<file path="config.mk">
export PLATFORM = asap7
export DESIGN_NAME = regbank_hs
export DESIGN_NICKNAME = d
export VERILOG_FILES = /design/src/rtl/regbank_hs.sv
export SDC_FILE = /design/constraint.sdc
export NUM_CORES = 1
export LEC_CHECK = 0
export ABC_AREA = 0
export BUFFER_PORTS_ARGS = -buffer_cell BUFx2_ASAP7_75t_R
export CORE_MARGIN = 1
export CORE_UTILIZATION = 25
export CORNER = WC
export DETAILED_ROUTE_END_ITERATION = 8
export SLEW_MARGIN = 20
export SYNTH_ARGS = -nofsm -noshare
export SYNTH_HDL_FRONTEND = slang
export SYNTH_SLANG_ARGS = --single-unit
</file>
<file path="constraint.sdc">
# times in ps, capacitances in fF
create_clock -name clk -period 570 [get_ports clk]
set_input_delay 57 -clock clk [delete_from_list [all_inputs] [get_ports clk]]
set_output_delay 57 -clock clk [all_outputs]
set_load 2 [all_outputs]
</file>
<file path="src/rtl/regbank_hs.sv">
// Parametrised register bank behind a valid/ready request/response handshake.
// Each register is RW, RO (hardware-driven) or W1C (sticky status with hardware set).
module regbank_hs #(
  parameter int                         DATA_W    = 32,
  parameter int                         NUM_REGS  = 8,
  parameter int                         ADDR_W    = 8,
  parameter logic [2*NUM_REGS-1:0]      MODE      = '0,
  parameter logic [NUM_REGS*DATA_W-1:0] RESET_VAL = '0
) (
  input  logic                         clk,
  input  logic                         rstn,
  input  logic                         req_valid,
  output logic                         req_ready,
  input  logic                         req_write,
  input  logic [ADDR_W-1:0]            req_addr,
  input  logic [DATA_W-1:0]            req_wdata,
  input  logic [DATA_W/8-1:0]          req_wstrb,
  output logic                         rsp_valid,
  input  logic                         rsp_ready,
  output logic [DATA_W-1:0]            rsp_rdata,
  output logic                         rsp_err,
  input  logic [NUM_REGS*DATA_W-1:0]   hw_ro_val,
  input  logic [NUM_REGS*DATA_W-1:0]   hw_set,
  output logic [NUM_REGS*DATA_W-1:0]   regs_out,
  output logic [NUM_REGS-1:0]          wr_pulse
);

  localparam int NB = DATA_W / 8;

  typedef enum logic [1:0] {
    MODE_RW  = 2'd0,
    MODE_RO  = 2'd1,
    MODE_W1C = 2'd2,
    MODE_RSV = 2'd3
  } mode_e;

  logic                             accept;
  logic                             in_range;
  logic [NUM_REGS-1:0]              sel;
  logic [NUM_REGS-1:0]              pulse_d;
  logic [DATA_W-1:0]                wmask;
  logic [DATA_W-1:0]                rd_val;
  logic [NUM_REGS-1:0][DATA_W-1:0]  rd_src;
  logic [NUM_REGS-1:0][DATA_W-1:0]  q_out;

  // One response slot: a new request fits when the slot is empty or draining now.
  assign req_ready = !rsp_valid || rsp_ready;
  assign accept    = req_valid && req_ready;
  // Extra bit keeps the compare correct when NUM_REGS == 2**ADDR_W.
  assign in_range  = ({1'b0, req_addr} < (ADDR_W+1)'(NUM_REGS));

  always_comb begin
    // NOTE: every combinational output gets a default first so no path leaves it unassigned (no latch).
    wmask = '0;
    for (int b = 0; b < NB; b++) begin
      wmask[8*b +: 8] = {8{req_wstrb[b]}};
    end
  end

  always_comb begin
    rd_val = '0;
    for (int i = 0; i < NUM_REGS; i++) begin
      sel[i] = in_range && (req_addr == ADDR_W'(i));
      if (sel[i]) rd_val = rd_src[i];
    end
  end

  for (genvar i = 0; i < NUM_REGS; i++) begin : g_reg
    localparam mode_e M = mode_e'(MODE[2*i +: 2]);
    logic wr_hit;
    assign wr_hit = accept && req_write && sel[i];

    if (M == MODE_RW) begin : g_rw
      logic [DATA_W-1:0] q;
      // NOTE: register contents are reset to RESET_VAL because software relies on defined power-up values.
      always_ff @(posedge clk or negedge rstn) begin
        if (!rstn)       q <= RESET_VAL[i*DATA_W +: DATA_W];
        else if (wr_hit) q <= (q & ~wmask) | (req_wdata & wmask);
      end
      assign rd_src[i]  = q;
      assign q_out[i]   = q;
      assign pulse_d[i] = wr_hit;
    end else if (M == MODE_W1C) begin : g_w1c
      logic [DATA_W-1:0] q;
      logic [DATA_W-1:0] clr;
      assign clr = wr_hit ? (req_wdata & wmask) : '0;
      // Set is applied after clear so a simultaneous hardware event is never lost.
      always_ff @(posedge clk or negedge rstn) begin
        if (!rstn) q <= RESET_VAL[i*DATA_W +: DATA_W];
        else       q <= (q & ~clr) | hw_set[i*DATA_W +: DATA_W];
      end
      assign rd_src[i]  = q;
      assign q_out[i]   = q;
      assign pulse_d[i] = wr_hit;
    end else begin : g_ro
      assign rd_src[i]  = hw_ro_val[i*DATA_W +: DATA_W];
      assign q_out[i]   = '0;
      assign pulse_d[i] = 1'b0;
    end
  end

  assign regs_out = q_out;

  always_ff @(posedge clk or negedge rstn) begin
    if (!rstn) begin
      rsp_valid <= 1'b0;
      rsp_rdata <= '0;
      rsp_err   <= 1'b0;
      wr_pulse  <= '0;
    end else begin
      // NOTE: sequential state uses non-blocking assignments so all flops update from pre-edge values.
      wr_pulse <= pulse_d;
      if (accept) begin
        rsp_valid <= 1'b1;
        rsp_rdata <= req_write ? '0 : rd_val;
        rsp_err   <= !in_range;
      end else if (rsp_ready) begin
        rsp_valid <= 1'b0;
      end
    end
  end

endmodule
</file>
[After elaboration in Yosys (flattened, before gate mapping)]
Cells that the tools add are included.
Word-level totals
  logic and storage cells: 72
  input port bits: 561
  register bits: 298
  output and inout port bits: 299
Cells by class
  muxes and demuxes: 11
  reductions and logical operators: 23
  eq/ne operators: 7
  $lt $le $gt $ge: 1
  bitwise operators: 18
Operators with widths (number)
  32-bit AND: 9
  32-bit two-way mux: 9
  32-bit OR: 8
  8-bit by 3-bit equality test with 1-bit output (second input constant): 4
  32-bit inverter: 1
  1-bit logical AND: 18
  8-bit by 2-bit equality test with 1-bit output (second input constant): 2
  8-bit by 1-bit equality test with 1-bit output (second input constant): 1
  8-bit logical NOT: 1
  8-bit by 4-bit less-than comparator with 1-bit output (second input constant): 1
  1-bit logical NOT: 2
  1-bit two-way mux: 2
  2-bit nonzero test: 1
  1-bit logical OR: 1

[Depth between registers and ports, before layout]
  word-level depth: 11
  mapped depth: 9
  depth with buffers taken out: 5

[Worst setup path before layout]
No wires, ideal clock.
  path kind: flip-flop to flip-flop
  start point: register rsp_valid
  end point: register g_reg[6].g_rw.q[22]
  required time: 536.0 ps
  buffers on the path: 4
  period minus slack after synthesis: 477.7 ps
  arrival time: 443.7 ps
  setup slack: 92.3 ps
  setup time: 34.0 ps
  stages on the path, launching flop included: 10
  cells stage by stage: DFFASRHQNx1 OA21x2 BUFx2 NAND2x1 BUFx2 OR4x1 BUFx3 BUFx3 NAND2x1 OA21x2
Between the ends
  longest elaborated chain between the ends: 5
RTL lines
  start, declared: RTL line 18  | output logic rsp_valid,
  start signal, assigned: RTL line 106  | rsp_valid <= 1'b0;
  start signal, assigned: RTL line 114  | rsp_valid <= 1'b1;
  start signal, assigned: RTL line 118  | rsp_valid <= 1'b0;
  1-bit logical NOT: RTL line 47  | assign req_ready = !rsp_valid || rsp_ready;
  1-bit logical OR: RTL line 47
  1-bit logical AND: RTL line 48  | assign accept = req_valid && req_ready;
  1-bit logical AND (2 in series): RTL line 71  | assign wr_hit = accept && req_write && sel[i];
  end signal, assigned: RTL line 77  | if (!rstn) q <= RESET_VAL[i*DATA_W +: DATA_W];
  end signal, assigned: RTL line 78  | else if (wr_hit) q <= (q & ~wmask) | (req_wdata & wmask);
  end, declared: RTL line 74  | logic [DATA_W-1:0] q;
Every way passes these cells.
A chain may end at the register's enable or synchronous reset.

[Worst setup path in the final report]
  start point: register rsp_valid
  end point: register g_reg[6].g_rw.q[7]
The elaborated chain is that of the path after synthesis.

==> results.tsv <==
stage	metric	value	unit
run_status	status	completed	
synthesis	syn avg cell area	0.137	um^2
drt	DRT M2 WL	2990	um
timing	Slew HR	0.362	
global_routing	total gr overflow	0	
synthesis	top post-synthesis cells by area	DFFASRHQNx1 50%, AO21x1 8.1%, OA21x2 7.1%, NAND2x1 6.9%, INVx1 5.9%	
worst_setup_path	Crit. Startpoint	rsp_valid$_DFFE_PN0P_	
clock_tree	CTS tree	done	
global_routing	largest net degree at the start of global routing	66	
worst_setup_path	CP max stage delay	110	ps
cells_and_area	Final nets	2891	
clock_tree	clk slew on worst S/H paths	24	ps
drt	Detailed Route Iter0 Violations	426	
cells_and_area	most frequent cells in the layout	451 x BUFx2, 305 x INVx1, 298 x DFFASRHQNx1, 298 x TIEHIx1, 209 x AO21x1	
pwr	LEAKAGE	3.28	uW
synthesis	sequential-to-total area share from yosys stat	0.498	
synthesis	Yosys top cell by area	DFFASRHQNx1	
clock_tree	Clock Latency Late Sink	133	ps
floorplan	Core Region	901	um^2
timing	Final Max Tran Viols	0	
job	Max Cap Viol	0	
global_routing	vias in the first global route	16500	
floorplan	FP Rows	111	
floorplan	die extent in y	32.1	um
worst_setup_path	CP cell instances	OA21x2 > NAND2x1 > OR4x1 > BUFx2 > NAND2x1 > OA21x2	
worst_setup_path	flop2flop setup slack	43	ps
worst_setup_path	Worst EP required	661	ps
clock_tree	Inserted Clock Buffers	19	
drt	via/cell ratio	7.27	
worst_setup_path	CP max-delay cell	DFFASRHQNx1	
worst_setup_path	crit path kind	reg2reg	
worst_setup_path	r2r startpoint	rsp_valid$_DFFE_PN0P_	
floorplan	Starting Density	0.252	
drt	Detailed Routing Iterations Pass 1	4	
clock_tree	Setup Buffers After CTS	0	
cells_and_area	share of layout cells above drive strength 1	0.340	
pwr	clock share of power	0.442	
drt	DR vias	19000	
timing	min Tclk post-route	527	ps
clock_tree	clk sink count	298	
timing	fmax	1.90	GHz
timing	clock skew	16.4	ps
floorplan	die footprint	1030	um^2
clock_tree	CTS Root Cell	BUFx8	
drt	Routed wire per std cell	3.16	um
worst_setup_path	CP top delay family	simple AND/OR/NAND/NOR gates	
cells_and_area	most common cell after layout, fill and taps aside	BUFx2	
pwr	power per cell area	3180	nW/um^2
place	placed cells	2519	
pwr	switching share of power	0.293	
drt	M3 WL post-DR	3860	um
synthesis	Synth cell types	33	
pwr	Gate power share	0.127	
worst_setup_path	reg2reg path depth	6	
worst_setup_path	CP endpoint	g_reg[6].g_rw.q[7]$_DFFE_PN0P_	
worst_setup_path	critical path depth in cells	6	
synthesis	Mapped Cells	1661	
timing	Hold Violations, Final	0	
floorplan	IO Pins	860	
drt	antenna-violating nets left	0	
synthesis	Synth top area share	0.498	
synthesis	Yosys reg bits	298	
place	Port Buffers	347	
clock_tree	hold_buf cts	65	
timing	RSZ-0062 raised after global routing	false	
global_routing	first-pass GRT wire length	11500	um
cells_and_area	# fillers	4298	
pwr	highest ir drop seen on vdd	1580	uV
synthesis	synthesis warning total	1	
drt	Routed Wire Length	8280	um
timing	Worst-Margin Slew	204	ps
worst_setup_path	CP bufs+invs	1	
worst_setup_path	crit end category	flip-flop	
clock_tree	clock tree buffer depth	3	
worst_setup_path	worst r2r dst	g_reg[6].g_rw.q[7]$_DFFE_PN0P_	
cells_and_area	antenna cells	0	
worst_setup_path	startpoint types	flip-flop	
worst_setup_path	crit path max fanout	12	
floorplan	Die X	32.1	um
clock_tree	# H-tree levels	1	
hold_path	Hold Crit Class	in2reg	
synthesis	Cell Area, Synth	227	um^2
global_routing	All-Layer GR Usage	0.0933	
drt	M4 routed WL	1190	um
cells_and_area	Layout Cells excl Fill	2621	
pwr	internal power	631	uW
pwr	sequential power share	0.431	
timing	Final Setup Violations	0	
pwr	Sw Pwr	263	uW
cells_and_area	Area growth, synth to finish	24.4	%
timing	setup TNS	0	ps
place	Final Wtd Congestion	0.590	
worst_setup_path	WP data arrival	618	ps
drt	DRC	0	
place	hpwl dp	6170	um
timing	Tcrit/Tclk final	0.925	
-- power by group through the flow --
stage / logic (uW) / clock network (uW) / registers, uW
final: 114 / 396 / 387
after global routing: 120 / 411 / 387
after global placement: 106 / 0 / 395
after detailed placement: 106 / 0 / 395
after floorplan: 65.3 / 0 / 394
after CTS: 113 / 395 / 387
-- layer usage --
layer | vias to the layer above | share of wire | GRT usage
M7 | - | 0 | 0
M6 | 0 | 0 | 0
M5 | 0 | 0.029 | 0.0152
M4 | 231 | 0.14 | 0.0426
M3 | 1494 | 0.47 | 0.185
M2 | 10900 | 0.36 | 0.215
M1 | 6435 | - | -
-- cell usage after synthesis --
| cell type | instances |
|---|---|
| OA33x2 | 1 |
| AND3x1 | 41 |
| AOI21x1 | 2 |
| BUFx2 | 103 |
| OR5x1 | 4 |
| INVx1 | 306 |
| AO22x1 | 11 |
| AO32x1 | 15 |
| DFFASRHQNx1 | 298 |
| AND4x1 | 36 |
| BUFx4f | 3 |
| BUFx6f | 2 |
| NOR2x1 | 76 |
| NOR3x1 | 2 |
| AND2x2 | 31 |
| AOI22x1 | 11 |
| TIEHIx1 | 1 |
| AO21x1 | 209 |
| OAI22x1 | 7 |
| AOI221x1 | 1 |
| OR3x1 | 13 |
| BUFx12f | 1 |
| OA21x2 | 157 |
| OA211x2 | 42 |
| AO222x2 | 7 |
| OAI21x1 | 18 |
| BUFx3 | 19 |
| OA22x2 | 13 |
| NAND2x1 | 179 |
| OA222x2 | 3 |
| OR4x1 | 10 |
| OR2x2 | 29 |
| AO221x1 | 10 |
-- layout make-up --
type                       instances  area [um^2]  area share
sequential                       298          113       0.400
tap                              278         8.11      0.0287
inverter                         306         13.4      0.0475
timing repair buffer             479         36.1       0.128
clock buffer                      29         7.25      0.0257
tie                              298         13.0      0.0462
multi-input combinational        928         90.6       0.321
clock inverter                     5        0.962     0.00341
-- sequential cells by signal (all words and copies together) (netlist names) --
register and cells:
g.g_rw.q 256, rsp_err 1, rsp_rdata 32, rsp_valid 1, wr_pulse 8
-- worst min-delay path by stage --
| stage | from | end | slack [ps] | depth (start not counted) |
|---|---|---|---|---|
| after global placement | g_reg[1].g_rw.q[23]$_DFFE_PN0P_ | g_reg[1].g_rw.q[23]$_DFFE_PN0P_ | 83 | 1 |
| after floorplan | rstn | g_reg[0].g_rw.q[0]$_DFFE_PN0P_ | 29 | 0 |
| final | req_wdata[29] | g_reg[1].g_rw.q[29]$_DFFE_PN0P_ | 5 | 3 |
| after detailed placement | g_reg[1].g_rw.q[23]$_DFFE_PN0P_ | g_reg[1].g_rw.q[23]$_DFFE_PN0P_ | 84 | 1 |
| after CTS | req_wdata[14] | g_reg[0].g_rw.q[14]$_DFFE_PN0P_ | 0.2 | 3 |
| after global routing | req_wdata[29] | g_reg[1].g_rw.q[29]$_DFFE_PN0P_ | 0.9 | 3 |
-- worst register-to-register path: cells and delay by family, from the launching register on --
kind,cells,stage delay (ps)
simple gates,3,201
compound gates,2,114
buf+inv,1,59
flops,1,110
-- through the flow --
stage	util	setup slack [ps]	hold WS [ps]	power, uW	area, um^2
after global placement	0.298	28.4	83.1	502	269
after detailed placement	0.298	25.3	83.7	502	269
after floorplan	-	92.3	28.8	459	240
after global routing	0.313	25.6	0.900	918	282
after CTS	0.313	43.9	0.235	896	282
final	0.313	42.9	4.95	897	282
-- cell families after synthesis --
family,share of synthesized area
flops,0.498
simple gates,0.166
other cells,0.000193
buf+inv,0.103
compound gates,0.233
No activity file was read; power rests on OpenSTA's default activity.
